==> src/rtl/idex_operand_stage.sv <==
// ID/EX operand stage: 4x8 register file (R3 = SP), operand resolution with
// EX/MEM forwarding and write-through, load-use stall detection, IDEX register.
module idex_operand_stage #(
    parameter logic [7:0] SP_RESET = 8'hFF
) (
    input  logic       clk,
    input  logic       rst,
    input  logic       IFID_valid,
    input  logic [7:0] IFID_instr,
    input  logic [7:0] IFID_imm,
    input  logic       forward_ex_valid,
    input  logic [1:0] forward_ex_reg,
    input  logic [7:0] forward_ex_data,
    input  logic       forward_mem_valid,
    input  logic [1:0] forward_mem_reg,
    input  logic [7:0] forward_mem_data,
    input  logic       wb_we,
    input  logic [1:0] wb_reg,
    input  logic [7:0] wb_data,
    input  logic       wb_sp_we,
    input  logic [7:0] wb_sp,
    input  logic       ex_load_valid,
    input  logic [1:0] ex_load_reg,
    input  logic       flush,
    input  logic       ex_hold,
    output logic       IDEX_valid,
    output logic [3:0] IDEX_opcode,
    output logic [1:0] IDEX_ra,
    output logic [1:0] IDEX_rb,
    output logic [7:0] IDEX_a,
    output logic [7:0] IDEX_b,
    output logic [7:0] IDEX_imm,
    output logic [7:0] IDEX_sp,
    output logic       stall_ifid
);

    localparam int unsigned NREG = 4;
    localparam int unsigned DW   = 8;

    logic [DW-1:0] rf_q [NREG];
    logic [DW-1:0] rf_d [NREG];
    logic [DW-1:0] res  [NREG];

    logic          idex_valid_q,  idex_valid_d;
    logic [3:0]    idex_opcode_q, idex_opcode_d;
    logic [1:0]    idex_ra_q,     idex_ra_d;
    logic [1:0]    idex_rb_q,     idex_rb_d;
    logic [DW-1:0] idex_a_q,      idex_a_d;
    logic [DW-1:0] idex_b_q,      idex_b_d;
    logic [DW-1:0] idex_imm_q,    idex_imm_d;
    logic [DW-1:0] idex_sp_q,     idex_sp_d;

    logic [3:0] dec_opcode;
    logic [1:0] dec_ra;
    logic [1:0] dec_rb;

    assign dec_opcode = IFID_instr[7:4];
    assign dec_ra     = IFID_instr[3:2];
    assign dec_rb     = IFID_instr[1:0];

    // Next register-file contents; SP write-back overrides a GPR write to R3.
    always_comb begin
        for (int i = 0; i < NREG; i++) begin
            rf_d[i] = rf_q[i];
        end
        if (wb_we) begin
            rf_d[wb_reg] = wb_data;
        end
        if (wb_sp_we) begin
            rf_d[NREG-1] = wb_sp;
        end
    end

    // Per-register resolved value: forward EX > forward MEM > write-through > file.
    always_comb begin
        for (int i = 0; i < NREG; i++) begin
            res[i] = rf_d[i];
            if (forward_mem_valid && forward_mem_reg == 2'(i)) begin
                res[i] = forward_mem_data;
            end
            if (forward_ex_valid && forward_ex_reg == 2'(i)) begin
                res[i] = forward_ex_data;
            end
        end
    end

    // Load-use hazard against either source register; a flush cancels it.
    always_comb begin
        stall_ifid = IFID_valid & ex_load_valid
                   & ((ex_load_reg == dec_ra) | (ex_load_reg == dec_rb))
                   & ~flush;
    end

    // IDEX next state: flush > hold > bubble > load.
    always_comb begin
        idex_valid_d  = idex_valid_q;
        idex_opcode_d = idex_opcode_q;
        idex_ra_d     = idex_ra_q;
        idex_rb_d     = idex_rb_q;
        idex_a_d      = idex_a_q;
        idex_b_d      = idex_b_q;
        idex_imm_d    = idex_imm_q;
        idex_sp_d     = idex_sp_q;
        if (flush) begin
            idex_valid_d = 1'b0;
        end else if (ex_hold) begin
            idex_valid_d = idex_valid_q;
        end else if (stall_ifid) begin
            idex_valid_d = 1'b0;
        end else begin
            idex_valid_d  = IFID_valid;
            idex_opcode_d = dec_opcode;
            idex_ra_d     = dec_ra;
            idex_rb_d     = dec_rb;
            idex_a_d      = res[dec_ra];
            idex_b_d      = res[dec_rb];
            idex_imm_d    = IFID_imm;
            idex_sp_d     = res[NREG-1];
        end
    end

    // State registers with asynchronous reset.
    always_ff @(posedge clk or posedge rst) begin
        if (rst) begin
            for (int i = 0; i < NREG - 1; i++) begin
                rf_q[i] <= '0;
            end
            rf_q[NREG-1]  <= SP_RESET;
            idex_valid_q  <= 1'b0;
            idex_opcode_q <= '0;
            idex_ra_q     <= '0;
            idex_rb_q     <= '0;
            idex_a_q      <= '0;
            idex_b_q      <= '0;
            idex_imm_q    <= '0;
            idex_sp_q     <= '0;
        end else begin
            for (int i = 0; i < NREG; i++) begin
                rf_q[i] <= rf_d[i];
            end
            idex_valid_q  <= idex_valid_d;
            idex_opcode_q <= idex_opcode_d;
            idex_ra_q     <= idex_ra_d;
            idex_rb_q     <= idex_rb_d;
            idex_a_q      <= idex_a_d;
            idex_b_q      <= idex_b_d;
            idex_imm_q    <= idex_imm_d;
            idex_sp_q     <= idex_sp_d;
        end
    end

    assign IDEX_valid  = idex_valid_q;
    assign IDEX_opcode = idex_opcode_q;
    assign IDEX_ra     = idex_ra_q;
    assign IDEX_rb     = idex_rb_q;
    assign IDEX_a      = idex_a_q;
    assign IDEX_b      = idex_b_q;
    assign IDEX_imm    = idex_imm_q;
    assign IDEX_sp     = idex_sp_q;

endmodule
==> config.mk <==
export PLATFORM = ihp-sg13g2
export DESIGN_NAME = idex_operand_stage
export DESIGN_NICKNAME = d
export VERILOG_FILES = /design/src/rtl/idex_operand_stage.sv
export SDC_FILE = /design/constraint.sdc
export NUM_CORES = 1
export LEC_CHECK = 0
export ABC_AREA = 1
export ABC_CLOCK_PERIOD_IN_PS = 2000
export BUFFER_PORTS_ARGS = -buffer_cell sg13g2_buf_2
export CAP_MARGIN = 40
export CORE_ASPECT_RATIO = 0.8
export CORE_MARGIN = 20
export CORE_UTILIZATION = 35
export DETAILED_ROUTE_END_ITERATION = 10
export PLACE_DENSITY = 0.54
export SLEW_MARGIN = 0
export SYNTH_ARGS = -nofsm -noshare
export SYNTH_HDL_FRONTEND = slang
export SYNTH_SLANG_ARGS = --single-unit
==> constraint.sdc <==
create_clock -name clk -period 2 [get_ports clk]
set_input_delay 0.3 -clock clk [delete_from_list [all_inputs] [get_ports clk]]
set_output_delay 0.3 -clock clk [all_outputs]
set_load 0.005 [all_outputs]
==> results.json, run 1 <==
{
  "yosys_warnings": 1,
  "layout_common_cells": "260 x nand2_1, 112 x buf_2, 74 x nand3_1",
  "fin_skew_ns": 0.00333,
  "max_freq_mhz": 740,
  "wl_mm": 21.6,
  "wl_metal3_mm": 10.8,
  "cts_sinks": 73,
  "synth_xor_area_share_pct": 0.688,
  "hpwlAfterDp_mm": 17.7,
  "final_nets": 841,
  "grt_first_pass_wirelength_mm": 32.7,
  "finalInstanceArea_sq_um": 10100,
  "crit_arrival_ns": 1.53,
  "synth_comb_area_leader": "simple AND/OR/NAND/NOR gates",
  "vias": 4509,
  "rr_startpoint": "rf_q[2]",
  "crit_buf_inv": 2,
  "drtPass1Iterations": 4,
  "hold_buffers": 0,
  "die_h_um": 179,
  "worstRegToRegCells": 9,
  "synth_area_leaders": "dfrbpq_1 42%, nand2_1 22%, nand3_1 8.0%",
  "period_share_pct": 67.6,
  "portBuffers": 107,
  "worstSetupStartpoint": "wb_reg[1]",
  "area_growth_pct": 19.7,
  "cts_max_path_buffers": 2,
  "synth_cell_types": 25,
  "criticalPathCategory": "in2reg",
  "synthCells": 630,
  "multi_input_area_sq_um": 4110,
  "muxShareOfSynthArea_pct": 4.30,
  "grt_max_degree": 17,
  "syn_avg_cell_area_sq_um": 13.4,
  "start_util_pct": 35.8,
  "clkTransAtPathRegs_ns": 0.03,
  "grt_pass1_vias": 4773,
  "seq_area_sq_um": 3580,
  "required_ns": 2.18,
  "drt-metal2-wl_mm": 10.4,
  "dp_slack_ns": 0.390,
  "ys_ff_latch": 73,
  "irDropWorstVdd_v": 0.00528,
  "clkLatencyLatePin_ns": 0.30,
  "first_iter_violations": 195,
  "cts_resized": 0,
  "vias_per_cell": 5.78,
  "setup_ws_ns": 0.648,
  "gp_congestion": 0.535,
  "synth_compound_area_share_pct": 6.64,
  "endpoint_kind": "flop",
  "hold_path_class": "in2reg",
  "wl_per_cell_um": 27.7,
  "hold_viol_final": 0,
  "rows": 36,
  "crit_family": "simple AND/OR/NAND/NOR gates",
  "cp_common_cell": "nand2_1",
  "place_area_sq_um": 9320,
  "fin_hold_ws_ns": 0.188,
  "tns_ns": 0,
  "synth_area_sq_um": 8440,
  "ys_seq_area_share_pct": 42.4,
  "fp.coreArea_sq_um": 23600,
  "worst_path_max_delay_cell": "nand3_1",
  "drive_gt1_share_pct": 19.5,
  "cp_cell_sequence": "buf_2 -> nand3_1 -> buf_2 -> nand2_1 -> nand3_1 -> nand2b_1 -> nand2_1 -> nand2_1 -> nand2_1 -> nand2_1 -> nand2_1 -> nand2_1 -> nand2_1",
  "grt.total_usage_pct": 7.79,
  "reg2reg_to": "IDEX_a[2]",
  "synth.top_cell.area_share_pct": 42.4,
  "power_density_nw_per_um2": 470,
  "path_max_fanout": 8,
  "rrSetupSlack_ns": 1.02,
  "slew_viol_final": 0,
  "status": "finished, violations left",
  "netlist.top_cell.by_area": "dfrbpq_1",
  "violations": "max-fanout violations",
  "antenna_cells": 0,
  "post-route-min-period_ns": 1.35,
  "report.final.setup_viol": 0,
  "postCtsSetupRepairBufs": 0,
  "clockRootBuffer": "buf_8",
  "io_pins": 108,
  "nFillCells": 1509,
  "startpoint_type": "input pin",
  "final_cells": 780,
  "fp.dieW_um": 214,
  "post-place-cells": 756,
  "dieArea_sq_um": 38200,
  "worst_path_largest_cell_delay_ns": 0.28,
  "fanout_violations": 1,
  "rsz0062_at_grt": "no",
  "synth_simple_gate_area_share_pct": 37.1,
  "worst_pin_slew_ns": 0.373,
  "synth_nets": 696,
  "drc": 0,
  "p_leak_nw": 897,
  "nWellTaps": 0,
  "cp.depth": 13,
  "final_antenna_net_count": 0,
  "grt-ovfl-total": 0,
  "layout_commonest_cell": "nand2_1",
  "htreeDepth": 4,
  "tritoncts": "done",
  "wl_metal4_um": 338,
  "crit_path_end": "IDEX_a[3]",
  "maxSlewHeadroom_pct": 85.1,
  "cap_violations": 0,
  "numCtsBuffers": 17,
  "antenna_found_initial": 0
}
sequential cells by signal, indices dropped and copies added, names as in the netlist:
name / count
IDEX_a: 8
IDEX_b: 8
IDEX_imm: 8
IDEX_opcode: 4
IDEX_ra: 2
IDEX_rb: 2
IDEX_sp: 8
IDEX_valid: 1
rf_q: 32
final cells by class:
type,instances,area share [%]
clock buffers,17,7.42
clock inverters,7,0.377
inverters,47,2.80
multi-input cells,480,40.7
flip-flops and latches,73,35.4
repair buffers,156,13.3
how the worst min path moves through the flow:
| stage | slack (ns) | cells past startpoint | endpoint | startpoint |
|---|---|---|---|---|
| after floorplan | 0.27 | 2 | rf_q[26] | rf_q[26] |
| after global placement | 0.28 | 2 | rf_q[26] | rf_q[26] |
| after detailed placement | 0.28 | 2 | rf_q[24] | rf_q[24] |
| after CTS | 0.17 | 3 | IDEX_valid | ex_hold |
| after global routing | 0.16 | 2 | IDEX_imm[4] | IFID_imm[4] |
| final | 0.19 | 3 | IDEX_valid | ex_hold |
power breakdown:
part	internal, mW	switching [mW]
clock network	1.21	0.514
registers	2.27	0.0622
logic	0.307	0.393
synthesized netlist by cell type, drive strengths merged:
master	count
nor3	7
mux2	20
a21oi	40
and2	8
nand2b	13
nor2b	4
nand2	266
nor2	23
o21ai	19
dfrbpq	73
buf	30
nand3	74
inv	47
xnor2	4
a21o	2
metrics by stage:
| step | util (%) | power (mW) |
|---|---|---|
| final | 42.8 | 4.75 |
| after global routing | 42.8 | 4.95 |
| after CTS | 42.8 | 4.80 |
| after detailed placement | 39.5 | 3.05 |
| after global placement | 39.5 | 3.05 |
| after floorplan | - | 2.75 |
tightest hold or removal path, stage by stage:
cell and delay, ns:
buf_2 0.07, nand3_1 0.04, o21ai_1 0.04
kinds of logic (layout without fill, tap and decap cells):
family | count (synthesis) | after routing
simple gates | 395 | 395
xor+xnor | 4 | 4
flops | 73 | 73
mux | 20 | 20
buf+inv | 77 | 227
compound gates | 61 | 61
layer usage:
layer,up-vias,share of wire [%],track usage (%)
Metal1,2358,-,-
Metal2,2077,48,17.2
Metal3,72,50,14.3
Metal4,2,1.6,0
Metal5,-,0.056,0
No activity file was read; power rests on OpenSTA's default activity.
==> run 2, diff against run 1 <==
--- a/config.mk
+++ b/config.mk
@@ -6,14 +6,14 @@
 export NUM_CORES = 1
 export LEC_CHECK = 0
 export ABC_AREA = 1
-export ABC_CLOCK_PERIOD_IN_PS = 2000
+export ABC_CLOCK_PERIOD_IN_PS = 1100
 export BUFFER_PORTS_ARGS = -buffer_cell sg13g2_buf_2
 export CAP_MARGIN = 40
 export CORE_ASPECT_RATIO = 0.8
 export CORE_MARGIN = 20
 export CORE_UTILIZATION = 35
 export DETAILED_ROUTE_END_ITERATION = 10
-export PLACE_DENSITY = 0.54
+export PLACE_DENSITY = 0.56
 export SLEW_MARGIN = 0
 export SYNTH_ARGS = -nofsm -noshare
 export SYNTH_HDL_FRONTEND = slang
==> constraint.sdc (replaced) <==
create_clock -name clk -period 1.1 [get_ports clk]
set_input_delay 0.165 -clock clk [delete_from_list [all_inputs] [get_ports clk]]
set_output_delay 0.165 -clock clk [all_outputs]
set_load 0.005 [all_outputs]
==> run 2 against run 1 <==
Net effect: the run still ends with max-fanout violations unresolved; design area increased by 11%; count of clock-buffer cells in the layout unchanged; register-to-register slack got worse by 0.87 ns; core utilization increased by 4.8 points; via count increased by 8.3%; global-route usage increased by 0.45 points; cell count increased by 13%; sequential cell count unchanged; critical path type unchanged.
==> results.json, run 2 (same netlist as run 1, synthesis figures left out) <==
{
  "status": "finished, violations left",
  "violations": "max-fanout violations",
  "post-place-cells": 859,
  "pwr-share-seq_pct": 48.0,
  "fin_hold_ws_ns": 0.0510,
  "hold_path_class": "in2reg",
  "hpwlAfterDp_mm": 19.5,
  "layout_commonest_cell": "nand2_1",
  "maxSlewHeadroom_pct": 90.8,
  "layout_common_cells": "258 x nand2_1, 127 x buf_2, 108 x buf_1",
  "multi_input_area_sq_um": 4130,
  "dp_slack_ns": -0.226,
  "fin_skew_ns": 0.00867,
  "criticalPathCategory": "in2reg",
  "final_antenna_net_count": 0,
  "power_mw": 8.86,
  "fanout_violations": 1,
  "die_h_um": 179,
  "clkLatencyLatePin_ns": 0.30,
  "drc": 0,
  "report.final.setup_viol": 0,
  "p_sw_mw": 1.85,
  "regMostFlops": "rf_q",
  "drtPass1Iterations": 4,
  "drive_gt1_share_pct": 22.0,
  "rows": 36,
  "fp.coreArea_sq_um": 23600,
  "start_util_pct": 35.8,
  "grt_first_pass_wirelength_mm": 34.5,
  "final_nets": 944,
  "clkPwrFrac_pct": 35.5,
  "cts_max_path_buffers": 2,
  "first_iter_violations": 246,
  "vias": 4881,
  "area_growth_pct": 33.0,
  "power_density_nw_per_um2": 789,
  "post-route-min-period_ns": 1.02,
  "nFillCells": 1430,
  "hold_buffers": 0,
  "endpoint_kind": "flop",
  "antenna_cells": 0,
  "crit_buf_inv": 3,
  "wl_metal3_mm": 11.3,
  "io_pins": 108,
  "largest_reg_flops": 32,
  "period_share_pct": 92.3,
  "cts_sinks": 73,
  "crit_arrival_ns": 1.20,
  "rsz0062_at_grt": "no",
  "final_cells": 883,
  "antenna_found_initial": 0,
  "path_max_fanout": 8,
  "worst_pin_slew_ns": 0.232,
  "crit_family": "simple AND/OR/NAND/NOR gates",
  "rrSetupSlack_ns": 0.15,
  "grt_max_degree": 17,
  "gp_congestion": 0.522,
  "p_comb_share_pct": 16.5,
  "startpoint_type": "input pin",
  "cap_violations": 0,
  "grt.total_usage_pct": 8.24,
  "cp_cell_sequence": "buf_2 -> inv_1 -> nand3_1 -> buf_4 -> o21ai_1 -> nand2_1 -> nand2_1 -> nand2_2 -> nor2_1 -> nor2_1 -> nand2_1 -> nand2_1 -> nand2_1",
  "nWellTaps": 0,
  "clockRootBuffer": "buf_8",
  "numCtsBuffers": 17,
  "grt-ovfl-total": 0,
  "hold_viol_final": 0,
  "worst_path_largest_cell_delay_ns": 0.14,
  "clkTransAtPathRegs_ns": 0.03,
  "max_freq_mhz": 985,
  "cp_common_cell": "nand2_1",
  "wl_metal4_um": 471,
  "irDropWorstVdd_v": 0.0350,
  "dieArea_sq_um": 38200,
  "setup_ws_ns": 0.0843,
  "required_ns": 1.28,
  "vias_per_cell": 5.53,
  "sw_frac_of_total_pct": 20.9,
  "seq_area_sq_um": 3580,
  "worst_path_max_delay_cell": "nand3_1",
  "portBuffers": 107,
  "tritoncts": "done",
  "slew_viol_final": 0,
  "fp.dieW_um": 214,
  "htreeDepth": 4,
  "p_int_mw": 7.01,
  "grt_pass1_vias": 5085,
  "wl_mm": 23.1,
  "wl_per_cell_um": 26.2,
  "drt-metal2-wl_mm": 11.2,
  "p_leak_nw": 848
}
## run 2: cell count changes in the layout (fill, tap and decap cells not counted), sizes merged
cell  before  now
buf      173  276
## run 2: area by class of cell
class / instances / area share (%)
clock inverter: 7 / 0.339
multi-input combinational: 480 / 36.8
sequential: 73 / 31.9
clock buffer: 17 / 6.68
timing repair buffer: 259 / 21.8
inverter: 47 / 2.54
## run 2: worst paths after layout
kind                       startpoint          to  cells past startpoint
min                           ex_hold  IDEX_valid                      3
max                         wb_reg[0]   IDEX_b[4]                     13
max in group asynchronous         rst   IDEX_b[3]                      4
min reg2reg                  rf_q[25]    rf_q[25]                      2
min in group asynchronous         rst    rf_q[22]                      2
max reg2reg                  rf_q[28]   IDEX_a[4]                      9
## run 2: tightest hold or removal path, delay by kind of cell
family | cells | cell delay (ns)
and+or+nand+nor | 1 | 0.04
buffers and inverters | 1 | 0.07
AOI/OAI and AO/OA | 1 | 0.04
## run 2: power by group through the flow
stage / Sequential (mW) / Combinational, mW / Clock, mW
after floorplan: 4.26 / 0.737 / 0
after global placement: 4.27 / 1.45 / 0
after detailed placement: 4.28 / 1.47 / 0
after CTS: 4.26 / 1.48 / 3.20
after global routing: 4.28 / 1.63 / 3.32
final: 4.25 / 1.46 / 3.14
## run 2: routing by layer
metal	global-route usage, %	share of wire (%)	vias to the layer above
Metal3	14.7	49	100
Metal2	18.7	49	2213
Metal4	0	2.0	3
Metal1	-	-	2565
Metal5	0	0.19	-
## run 2: through the flow
step | setup TNS, ns | util (%) | instance area (sq um)
CTS | 0 | 47.6 | 11200
floorplan | -0.147 | - | 8470
global placement | -4.26 | 44.2 | 10400
detailed placement | -4.78 | 44.2 | 10400
finish | 0 | 47.6 | 11200
global route | 0 | 47.6 | 11200
## run 2: what timing repair did
action,4_1_cts,5_1_grt
setup endpoints to repair,0,2
resized for setup,0,3
setup buffers,0,0
hold endpoints to repair,0,0
==> run 3, diff against run 2 <==
--- a/config.mk
+++ b/config.mk
@@ -5,7 +5,6 @@
 export SDC_FILE = /design/constraint.sdc
 export NUM_CORES = 1
 export LEC_CHECK = 0
-export ABC_AREA = 1
 export ABC_CLOCK_PERIOD_IN_PS = 1100
 export BUFFER_PORTS_ARGS = -buffer_cell sg13g2_buf_2
 export CAP_MARGIN = 40
@@ -14,6 +13,7 @@
 export CORE_UTILIZATION = 35
 export DETAILED_ROUTE_END_ITERATION = 10
 export PLACE_DENSITY = 0.56
+export SETUP_SLACK_MARGIN = 0.4
 export SLEW_MARGIN = 0
 export SYNTH_ARGS = -nofsm -noshare
 export SYNTH_HDL_FRONTEND = slang
==> run 3 against run 2 <==
Net effect: the run still ends with max-fanout violations unresolved; cell count down 0.45%; non-clock buffer count up 99; via count up 3.8%; count of clock-buffer cells in the layout unchanged; global-route usage up 0.51 points.
==> results.json, run 3 <==
{
  "status": "finished, violations left",
  "violations": "max-fanout violations",
  "crit_arrival_ns": 1.24,
  "crit_buf_inv": 1,
  "criticalPathCategory": "reg2reg",
  "drive_gt1_share_pct": 28.0,
  "startpoint_type": "flop",
  "worst_pin_slew_ns": 0.271,
  "irDropWorstVdd_v": 0.0288,
  "grt-ovfl-total": 0,
  "layout_commonest_cell": "buf_1",
  "drtPass1Iterations": 5,
  "whs_path_depth": 2,
  "setup_ws_ns": 0.0483,
  "rows": 35,
  "synth_cell_types": 31,
  "fp.dieW_um": 213,
  "wl_mm": 25.3,
  "drc": 0,
  "grt_pass1_vias": 5109,
  "start_util_pct": 36.8,
  "place_area_sq_um": 10400,
  "endpoint_kind": "flop",
  "layout_common_cells": "168 x buf_1, 127 x buf_2, 61 x nand2_1",
  "antenna_found_initial": 0,
  "worstRegToRegCells": 7,
  "crit_family": "simple AND/OR/NAND/NOR gates",
  "io_pins": 108,
  "hpwlAfterDp_mm": 20.2,
  "p_leak_nw": 750,
  "synth-main-ff-cell": "dfrbpq_1",
  "cap_violations": 0,
  "yosys_warnings": 1,
  "yosysMostFrequentCell": "dfrbpq_1",
  "gp_congestion": 0.522,
  "post-route-min-period_ns": 1.05,
  "synth_area_sq_um": 8420,
  "final_nets": 940,
  "syn_avg_cell_area_sq_um": 15.6,
  "fin_skew_ns": 0.0224,
  "regMostFlops": "rf_q",
  "rrSetupSlack_ns": 0.05,
  "power_mw": 9.37,
  "largest_reg_flops": 32,
  "rsz0062_at_grt": "yes",
  "maxSlewHeadroom_pct": 89.2,
  "vias": 5065,
  "hold_path_class": "in2reg",
  "cp.depth": 7,
  "cp_cell_sequence": "or2_1 -> mux2_2 -> a221oi_1 -> buf_2 -> nand2_2 -> a21oi_2 -> or3_1",
  "grt.total_usage_pct": 8.75,
  "hold_viol_final": 0,
  "clkLatencyLatePin_ns": 0.31,
  "required_ns": 1.28,
  "dp_slack_ns": -0.293,
  "synth_area_leaders": "dfrbpq_1 42%, mux2_1 7.1%, o21ai_1 6.5%",
  "cts_max_path_buffers": 2,
  "die_h_um": 179,
  "dieArea_sq_um": 38200,
  "netlist.top_cell.by_area": "dfrbpq_1",
  "vias_per_cell": 5.76,
  "synthCells": 540,
  "report.final.setup_viol": 0,
  "path_max_fanout": 3,
  "slew_viol_final": 0,
  "fanout_violations": 1,
  "nFillCells": 1311,
  "final_antenna_net_count": 0,
  "tritoncts": "done",
  "synth.top_cell.area_share_pct": 42.5,
  "clkTransAtPathRegs_ns": 0.03,
  "wl_per_cell_um": 28.8,
  "finalInstanceArea_sq_um": 12500,
  "worst_path_largest_cell_delay_ns": 0.18,
  "max_freq_mhz": 951,
  "portBuffers": 107,
  "synth_nets": 606,
  "htreeDepth": 4,
  "cts_sinks": 73,
  "first_iter_violations": 324,
  "numCtsBuffers": 17,
  "grt_first_pass_wirelength_mm": 36.7,
  "nWellTaps": 0,
  "period_share_pct": 95.6,
  "ys_ff_latch": 73,
  "clockRootBuffer": "buf_8",
  "ys_seq_area_share_pct": 42.5,
  "grt_max_degree": 17,
  "antenna_cells": 0,
  "fp.coreArea_sq_um": 22900,
  "area_growth_pct": 48.1,
  "synth_common_cells": "73 x dfrbpq_1, 69 x nand2_1, 60 x o21ai_1",
  "power_density_nw_per_um2": 751,
  "worst_path_max_delay_cell": "mux2_2"
}
## run 3: what timing repair did
action                                 CTS  global route
endpoints found under the hold margin    1             5
setup endpoints to repair               96           107
gates resized for setup                 44            39
pin swaps                               67            46
setup buffers                           53            22
hold buffers                             1             5
## run 3: path summary, 6_finish.rpt
check | to | startpoint
worst min register to register | IDEX_a[5] | IDEX_a[5]
min in group asynchronous | rf_q[23] | rst
max in group asynchronous | IDEX_b[7] | rst
worst max register to register | IDEX_a[7] | rf_q[7]
worst min-delay path | IDEX_opcode[3] | IFID_instr[7]
worst max-delay path | IDEX_a[7] | rf_q[7]
## run 3: power breakdown
group / internal (mW) / total, mW / switching (mW)
Combinational: 1.06 / 1.91 / 0.845
Sequential: 4.18 / 4.32 / 0.140
Clock: 2.20 / 3.14 / 0.948
Total: 7.44 / 9.37 / 1.93
## run 3: layout make-up
type                            instances  area, sq um  share of cell area [%]
Multi-Input combinational cell        375         3940                    31.5
Clock inverter                          7         38.1                   0.305
Clock buffer                           17          749                    6.01
Inverter                               49          288                    2.31
Sequential cell                        73         3610                    28.9
Timing Repair Buffer                  358         3860                    30.9
## run 3: through the flow
stage               TNS (ns)  hold slack (ns)  utilization, %  std cells
global placement       -5.61            0.275            45.4        774
finish                     0           0.0523            54.6        879
floorplan                  0            0.218               -        540
CTS                        0           0.0368            52.2        852
detailed placement     -5.81            0.282            45.4        774
global route        -0.00590          0.00229            54.6        879
## run 3: kinds of logic (layout without fill, tap and decap cells)
kind of cell	Yosys count	in the layout	synth area share, %
simple gates	198	198	20.8
compound gates	140	140	17.3
buf+inv	92	431	11.6
flops	73	73	42.5
mux	33	33	7.11
xor+xnor	4	4	0.689
## run 3: layer usage
| metal | vias to the layer above | routed length, um | GRT usage (%) |
|---|---|---|---|
| Metal5 | - | 59 | 0 |
| Metal4 | 10 | 810 | 0.214 |
| Metal3 | 143 | 12200 | 15.5 |
| Metal2 | 2329 | 12200 | 19.7 |
| Metal1 | 2583 | - | - |
